## src/rtl/addsub_result_stage.sv

```systemverilog
// Result stage of the VPU add/sub path: rebuilds the signed sum from the adder outputs, converts it
// to 33-bit sign-magnitude with saturation, and counts overflows, behind a two-stage valid/ready pipe.
module addsub_result_stage #(
  parameter int unsigned TAG_W = 4,
  parameter int unsigned CNT_W = 16
) (
  input  logic             clk,
  input  logic             rst,
  input  logic             in_valid,
  output logic             in_ready,
  input  logic [31:0]      in_sum,
  input  logic             in_cout,
  input  logic             in_a_neg,
  input  logic             in_b_neg,
  input  logic [TAG_W-1:0] in_tag,
  output logic             out_valid,
  input  logic             out_ready,
  output logic [32:0]      out_result,
  output logic             out_ovf,
  output logic [TAG_W-1:0] out_tag,
  output logic [CNT_W-1:0] ovf_count,
  input  logic             ovf_clr
);

  logic             s1_valid_q, s1_valid_d;
  logic             s1_neg_q, s1_neg_d;
  logic [32:0]      s1_mag_q, s1_mag_d;
  logic [TAG_W-1:0] s1_tag_q, s1_tag_d;

  logic             out_valid_q, out_valid_d;
  logic [32:0]      out_result_q, out_result_d;
  logic             out_ovf_q, out_ovf_d;
  logic [TAG_W-1:0] out_tag_q, out_tag_d;
  logic [CNT_W-1:0] ovf_count_q, ovf_count_d;

  logic        s2_adv, s1_adv;
  logic [1:0]  top;
  logic [33:0] s_full, s_abs;
  logic        cnt_inc;

  assign s2_adv   = ~out_valid_q | out_ready;
  assign s1_adv   = ~s1_valid_q | s2_adv;
  assign in_ready = s1_adv;

  // Sign-extend both operands to 34 bits and fold the adder carry into the top two bits.
  assign top    = {in_a_neg, in_a_neg} + {in_b_neg, in_b_neg} + {1'b0, in_cout};
  assign s_full = {top, in_sum};
  assign s_abs  = s_full[33] ? (~s_full + 34'd1) : s_full;

  assign cnt_inc = s1_adv & in_valid & s_abs[32];

  always_comb begin
    s1_valid_d = s1_valid_q;
    s1_neg_d   = s1_neg_q;
    s1_mag_d   = s1_mag_q;
    s1_tag_d   = s1_tag_q;
    if (s1_adv) begin
      s1_valid_d = in_valid;
      if (in_valid) begin
        s1_neg_d = s_full[33];
        s1_mag_d = s_abs[32:0];
        s1_tag_d = in_tag;
      end
    end
  end

  always_comb begin
    out_valid_d  = out_valid_q;
    out_result_d = out_result_q;
    out_ovf_d    = out_ovf_q;
    out_tag_d    = out_tag_q;
    if (s2_adv) begin
      out_valid_d = s1_valid_q;
      if (s1_valid_q) begin
        // A zero magnitude always carries a positive sign.
        out_result_d = {s1_neg_q & (|s1_mag_q), s1_mag_q[32] ? 32'hFFFF_FFFF : s1_mag_q[31:0]};
        out_ovf_d    = s1_mag_q[32];
        out_tag_d    = s1_tag_q;
      end
    end
  end

  always_comb begin
    ovf_count_d = ovf_count_q;
    if (ovf_clr) begin
      ovf_count_d = {{(CNT_W-1){1'b0}}, cnt_inc};
    end else if (cnt_inc && !(&ovf_count_q)) begin
      ovf_count_d = ovf_count_q + CNT_W'(1);
    end
  end

  always_ff @(posedge clk) begin
    if (rst) begin
      s1_valid_q   <= 1'b0;
      s1_neg_q     <= 1'b0;
      s1_mag_q     <= '0;
      s1_tag_q     <= '0;
      out_valid_q  <= 1'b0;
      out_result_q <= '0;
      out_ovf_q    <= 1'b0;
      out_tag_q    <= '0;
      ovf_count_q  <= '0;
    end else begin
      s1_valid_q   <= s1_valid_d;
      s1_neg_q     <= s1_neg_d;
      s1_mag_q     <= s1_mag_d;
      s1_tag_q     <= s1_tag_d;
      out_valid_q  <= out_valid_d;
      out_result_q <= out_result_d;
      out_ovf_q    <= out_ovf_d;
      out_tag_q    <= out_tag_d;
      ovf_count_q  <= ovf_count_d;
    end
  end

  assign out_valid  = out_valid_q;
  assign out_result = out_result_q;
  assign out_ovf    = out_ovf_q;
  assign out_tag    = out_tag_q;
  assign ovf_count  = ovf_count_q;

endmodule

```

## config.mk

```make
export PLATFORM = asap7
export DESIGN_NAME = addsub_result_stage
export DESIGN_NICKNAME = d
export VERILOG_FILES = /design/src/rtl/addsub_result_stage.sv
export SDC_FILE = /design/constraint.sdc
export NUM_CORES = 1
export LEC_CHECK = 0
export BUFFER_PORTS_ARGS = -buffer_cell BUFx2_ASAP7_75t_R
export CAP_MARGIN = 40
export CORE_MARGIN = 1
export CORE_UTILIZATION = 40
export CORNER = TC
export DETAILED_ROUTE_END_ITERATION = 12
export PLACE_DENSITY_LB_ADDON = 0.08
export SYNTH_ARGS = -nofsm -noshare
export SYNTH_HDL_FRONTEND = slang
export SYNTH_SLANG_ARGS = --single-unit
```

## constraint.sdc

```tcl
# times in ps, capacitances in fF
create_clock -name clk -period 310 [get_ports clk]
set_input_delay 62 -clock clk [delete_from_list [all_inputs] [get_ports clk]]
set_output_delay 62 -clock clk [all_outputs]
set_load 2 [all_outputs]
```

==> run summary, run 1 <==
drt drc - 0
Worst EP arrival - 353 ps
Routed Antenna Nets - 0
largest net degree at the start of global routing - 45
Max Root-Sink Buffers - 2
Sw Pwr - 245 uW
WS Path Type - register to register
vias in the first global route - 5,003
Min-Delay Startpoint - in_valid
GP Congestion - 0.534
Starting Density - 0.409
setup bufs post-CTS - 0
register area share after synthesis - 0.377
count of final hold-check violations - 0
share of layout cells above drive strength 1 - 0.419
reg2reg path depth - 7
syn nets - 595
Max Fclk - 3.33 GHz
Die H - 15.5 um
reg-to-reg startpoint - ovf_count[4]
Internal - 623 uW
Yosys reg bits - 94
area share of the largest cell type after synthesis - 0.377
Reg2Reg Setup Slack - 10 ps
TritonCTS clock tree - done
drt initial violations - 130
Worst-Skew Late Latency - 67 ps
Critical Path RT - 363 ps
DRT Pass-1 Iters - 3
Avg WL per Cell - 1.97 um
Cell Pwr Density - 9740 nW/um^2
Layout area overhead - 22.5%
I/O pin count - 100
max-slew violation count - 0
slew margin rel. - 0.536
global routing M4 resource utilization - 0.0265
Hold Path Class - input port to register
fin area - 89.0 um^2
reg2reg end - ovf_count[11]
RSZ-0062 raised after global routing - no
endpoint type of the worst setup path - register
minimum clock period - 300 ps
# setup viols final - 0
part of the power in registers - 0.467
area of the multi-input gates - 39.8 um^2
Setup Skew - 5.11 ps
Vias - 5,364
setup tns final - 0 ps
clock power share - 0.304
GRT Total Usage - 0.0787
VDD IR-drop max - 2.70 mV
IO Port Bufs - 99
Clock Sinks - 94
global-route wire length before repair - 2480 um
Worst Tran Pin Value - 148 ps
grt M3 use - 0.135
P_leak - 0.0737 uW
# hold bufs at CTS - 0
Syn Std Cell Area - 72.7 um^2
CP endpoint - ovf_count[11]
FILL cells - 968
Post-DP Area - 86.3 um^2
Area contributors post-synth - DFFHQNx1 38%, AOI211x1 8.9%, AND3x1 5.3%, OA211x2 5.1%, OR4x1 4.1%
clock root cell - BUFx4
Core ar. - 178 um^2
CP Launch Type - register
die width - 15.5 um
GR peak layer - M2
post-DP HPWL - 1230 um
drt via density - 6.77
gr ovfl total - 0
diode count - 0
Mapped Cells - 550
Register Area - 27.4 um^2
total die area - 240 um^2
FP Rows - 49
Clock transition at path regs - 28 ps
Cell variety after synth - 30
top cell type by total area after synthesis - DFFHQNx1
Ys Warns - 1
Sw Share - 0.282
Max FO, Critical Path - 8
fin crit share - 0.967
Final nets - 734
Num CTS Buffers - 9
M2 Track Usage GR - 0.203
drt total wl - 1560 um
Comb power frac - 0.228
max cap viols - 0
H-tree levels - 3
mean post-synth cell area - 0.132 um^2
CTS resizes - 0
status - completed
Critical Path Start - ovf_count[4]
cell type report:
type                            count  area share
Clock buffer                       13      0.0228
Clock inverter                      3     0.00802
Inverter                           65      0.0323
Multi-Input combinational cell    354       0.447
Sequential cell                    94       0.308
Tap cell                           98      0.0321
Timing Repair Buffer              165       0.150
routing by layer:
| metal | up-vias | routed length, um |
|---|---|---|
| M7 | - | 0 |
| M6 | 0 | 0 |
| M5 | 0 | 49 |
| M4 | 50 | 116 |
| M3 | 233 | 657 |
| M2 | 2862 | 740 |
| M1 | 2219 | - |
layout by cell type, fill, tap and decap left out, types with 15 or more instances in the layout:
master and instances:
OA211x2 32, DFFHQNx1 94, INVx1 63, NAND2x1 33, BUFx2 99, AND3x1 44, AOI211x1 37, AO21x1 20
BUFx3 59, XOR2x2 15, OR4x1 29, OA21x2 25, OR3x1 23, NOR2x1 21
power by group through the flow:
stage | Clock [uW] | Combinational [uW] | Sequential, uW
after floorplan | 0 | 141 | 418
after global placement | 0 | 198 | 421
after global routing | 277 | 208 | 407
final | 264 | 198 | 406
after detailed placement | 0 | 199 | 421
after CTS | 269 | 199 | 406
worst min path at each step:
stage                     cells past startpoint  slack, ps        endpoint
after detailed placement                      1         58  out_result[28]
after global routing                          2         18     s1_tag_q[1]
after global placement                        1         58   out_result[1]
final                                         3         23      s1_valid_q
after CTS                                     2         20     s1_tag_q[1]
after floorplan                               1         54   ovf_count[15]
worst max-delay path, stage by stage, from the launching register on:
cell      delay, ps
DFFHQNx1         58
OR5x1            58
OR4x1            51
NOR2x1           20
NOR2x1           35
AND3x1           32
BUFx3            19
AOI211x1         14
cells in the mapped netlist:
cell and count:
DFFHQNx1 94, INVx1 65, AND3x1 44, AOI211x1 37, BUFx2 35, NAND2x1 33
OA211x2 32, OR4x1 29, OA21x2 25, OR3x1 23, NOR2x1 21, AO21x1 20
XOR2x2 15, AND2x2 13, XNOR2x2 12, AND5x1 8, OAI21x1 8, AOI21x1 7
OR2x2 7, OR5x1 5, AND4x1 4, OA31x2 3, AO22x1 2, AO32x1 2
AO221x1 1, AO31x2 1, BUFx3 1, BUFx4f 1, FAx1 1, NOR3x1 1
cells by family after synthesis:
kind of cell	after synthesis	share of synthesized area
simple gates	188	0.239
compound gates	138	0.245
buf+inv	102	0.0770
flops	94	0.377
xor+xnor	27	0.0596
fa+ha+maj	1	0.00281
registers in the layout, summed over array words and instances (netlist names):
register and flops:
out_result 33, s1_neg_q 1, s1_tag_q 4, out_tag 4, ovf_count 16, out_valid 1, s1_mag_q 33, s1_valid_q 1
out_ovf 1
per-stage QoR:
stage	setup WS (ps)	hold WS (ps)	power, uW	std cells	util
6_report	10.1	23.1	867	792	0.501
4_1_cts	9.42	20.1	873	792	0.501
3_5_place_dp	-22.8	58.0	619	776	0.485
2_1_floorplan	-4.69	54.3	559	550	-
5_1_grt	0.814	17.6	893	792	0.501
3_3_place_gp	-20.4	58.4	618	776	0.485
Power figures use the tool's default switching activity.
==> inputs of run 2 (changes only) <==
--- a/config.mk
+++ b/config.mk
@@ -7,8 +7,10 @@
 export LEC_CHECK = 0
 export BUFFER_PORTS_ARGS = -buffer_cell BUFx2_ASAP7_75t_R
 export CAP_MARGIN = 40
+export CELL_PAD_IN_SITES_DETAIL_PLACEMENT = 1
+export CELL_PAD_IN_SITES_GLOBAL_PLACEMENT = 2
 export CORE_MARGIN = 1
-export CORE_UTILIZATION = 40
+export CORE_UTILIZATION = 37
 export CORNER = TC
 export DETAILED_ROUTE_END_ITERATION = 12
 export PLACE_DENSITY_LB_ADDON = 0.08
==> constraint.sdc (replaced) <==
# times in ps, capacitances in fF
create_clock -name clk -period 330 [get_ports clk]
set_input_delay 66 -clock clk [delete_from_list [all_inputs] [get_ports clk]]
set_output_delay 66 -clock clk [all_outputs]
set_load 2 [all_outputs]
==> run summary, run 2 (synthesis results as in run 1) <==
Max Fclk - 3.12 GHz
H-tree levels - 3
Max Root-Sink Buffers - 2
post-DP HPWL - 1340 um
Worst Tran Pin Value - 120 ps
P_leak - 0.0736 uW
Worst-Skew Late Latency - 66 ps
RSZ-0062 raised after global routing - no
Clock transition at path regs - 30 ps
total die area - 257 um^2
I/O pin count - 100
drt initial violations - 147
drt total wl - 1690 um
count of final hold-check violations - 0
max-slew violation count - 0
# setup viols final - 0
die width - 16.0 um
clock root cell - BUFx4
endpoint type of the worst setup path - register
commonest non-fill, non-tap cells in the layout - 100 x BUFx2, 94 x DFFHQNx1, 65 x INVx1
diode count - 0
drt via density - 6.82
GP Congestion - 0.547
drt drc - 0
TritonCTS clock tree - done
FP Rows - 51
IO Port Bufs - 99
# hold bufs at CTS - 0
setup bufs post-CTS - 0
DRT Pass-1 Iters - 4
fin crit share - 0.973
GRT Total Usage - 0.0808
Core ar. - 193 um^2
VDD IR-drop max - 2.75 mV
share of layout cells above drive strength 1 - 0.418
Vias - 5,445
slew margin rel. - 0.626
Register Area - 27.4 um^2
Cell Pwr Density - 9010 nW/um^2
Layout area overhead - 21.9%
vias in the first global route - 5,414
area of the multi-input gates - 39.7 um^2
commonest non-fill, non-tap cell in the layout - BUFx2
FILL cells - 1,283
Avg WL per Cell - 2.12 um
Routed Antenna Nets - 0
Tot Pwr - 799 uW
Hold Path Class - input port to register
Worst EP arrival - 376 ps
WS Path Type - register to register
CTS resizes - 0
gr ovfl total - 0
status - completed
Die H - 16.0 um
Num CTS Buffers - 9
largest net degree at the start of global routing - 45
Final nets - 736
minimum clock period - 321 ps
Starting Density - 0.378
setup tns final - 0 ps
CP Launch Type - register
Max FO, Critical Path - 8
Critical Path RT - 385 ps
global-route wire length before repair - 2740 um
Setup Skew - 5.09 ps
Clock Sinks - 94
max cap viols - 0
[run 2: final cells by class]
type                       count  share of cell area
inverter                      65              0.0321
clock buffer                  13              0.0207
clock inverter                 3             0.00280
multi-input combinational    354               0.448
sequential                    94               0.309
timing repair buffer         167               0.154
tap                          102              0.0336
[run 2: critical path, cell delays in order (launching register included)]
cell and delay, ps:
DFFHQNx1 59, OR5x1 61, OR4x1 64, NOR2x1 24, NOR2x1 37, AND3x1 32, BUFx3 19, AOI211x1 13
[run 2: power by group]
group          internal [uW]  switching (uW)  leakage [uW]
logic                   96.6            91.5        0.0497
registers                363            18.3        0.0211
clock network            112             117       0.00275
total                    572             227        0.0736
[run 2: worst paths after layout]
check / startpoint / to / slack, ps / cells past startpoint
worst max-delay path: ovf_count[4] / ovf_count[11] / 9 / 7
worst min-delay path: in_tag[2] / s1_tag_q[2] / 28 / 2
worst max register to register: ovf_count[4] / ovf_count[11] / 9 / 7
worst min register to register: ovf_count[15] / ovf_count[15] / 57 / 1
[run 2: routing by layer]
| layer | vias to the layer above | wire length [um] | GRT usage |
|---|---|---|---|
| M2 | 2953 | 834 | 0.214 |
| M7 | - | 0 | 0 |
| M6 | 0 | 0 | 0 |
| M4 | 55 | 95 | 0.0216 |
| M1 | 2223 | - | - |
| M5 | 0 | 43 | 0.0187 |
| M3 | 214 | 716 | 0.141 |
[run 2: stage by stage]
stage               area [um^2]   util  hold slack [ps]  setup WS, ps  instances
CTS                        88.6  0.460             25.4          12.0        798
floorplan                  72.7      -             54.3          3.12        550
finish                     88.6  0.460             27.8          9.04        798
detailed placement         86.6  0.449             58.7         -20.5        782
global route               88.6  0.460             22.2         0.335        798
global placement           86.6  0.449             58.3         -16.1        782
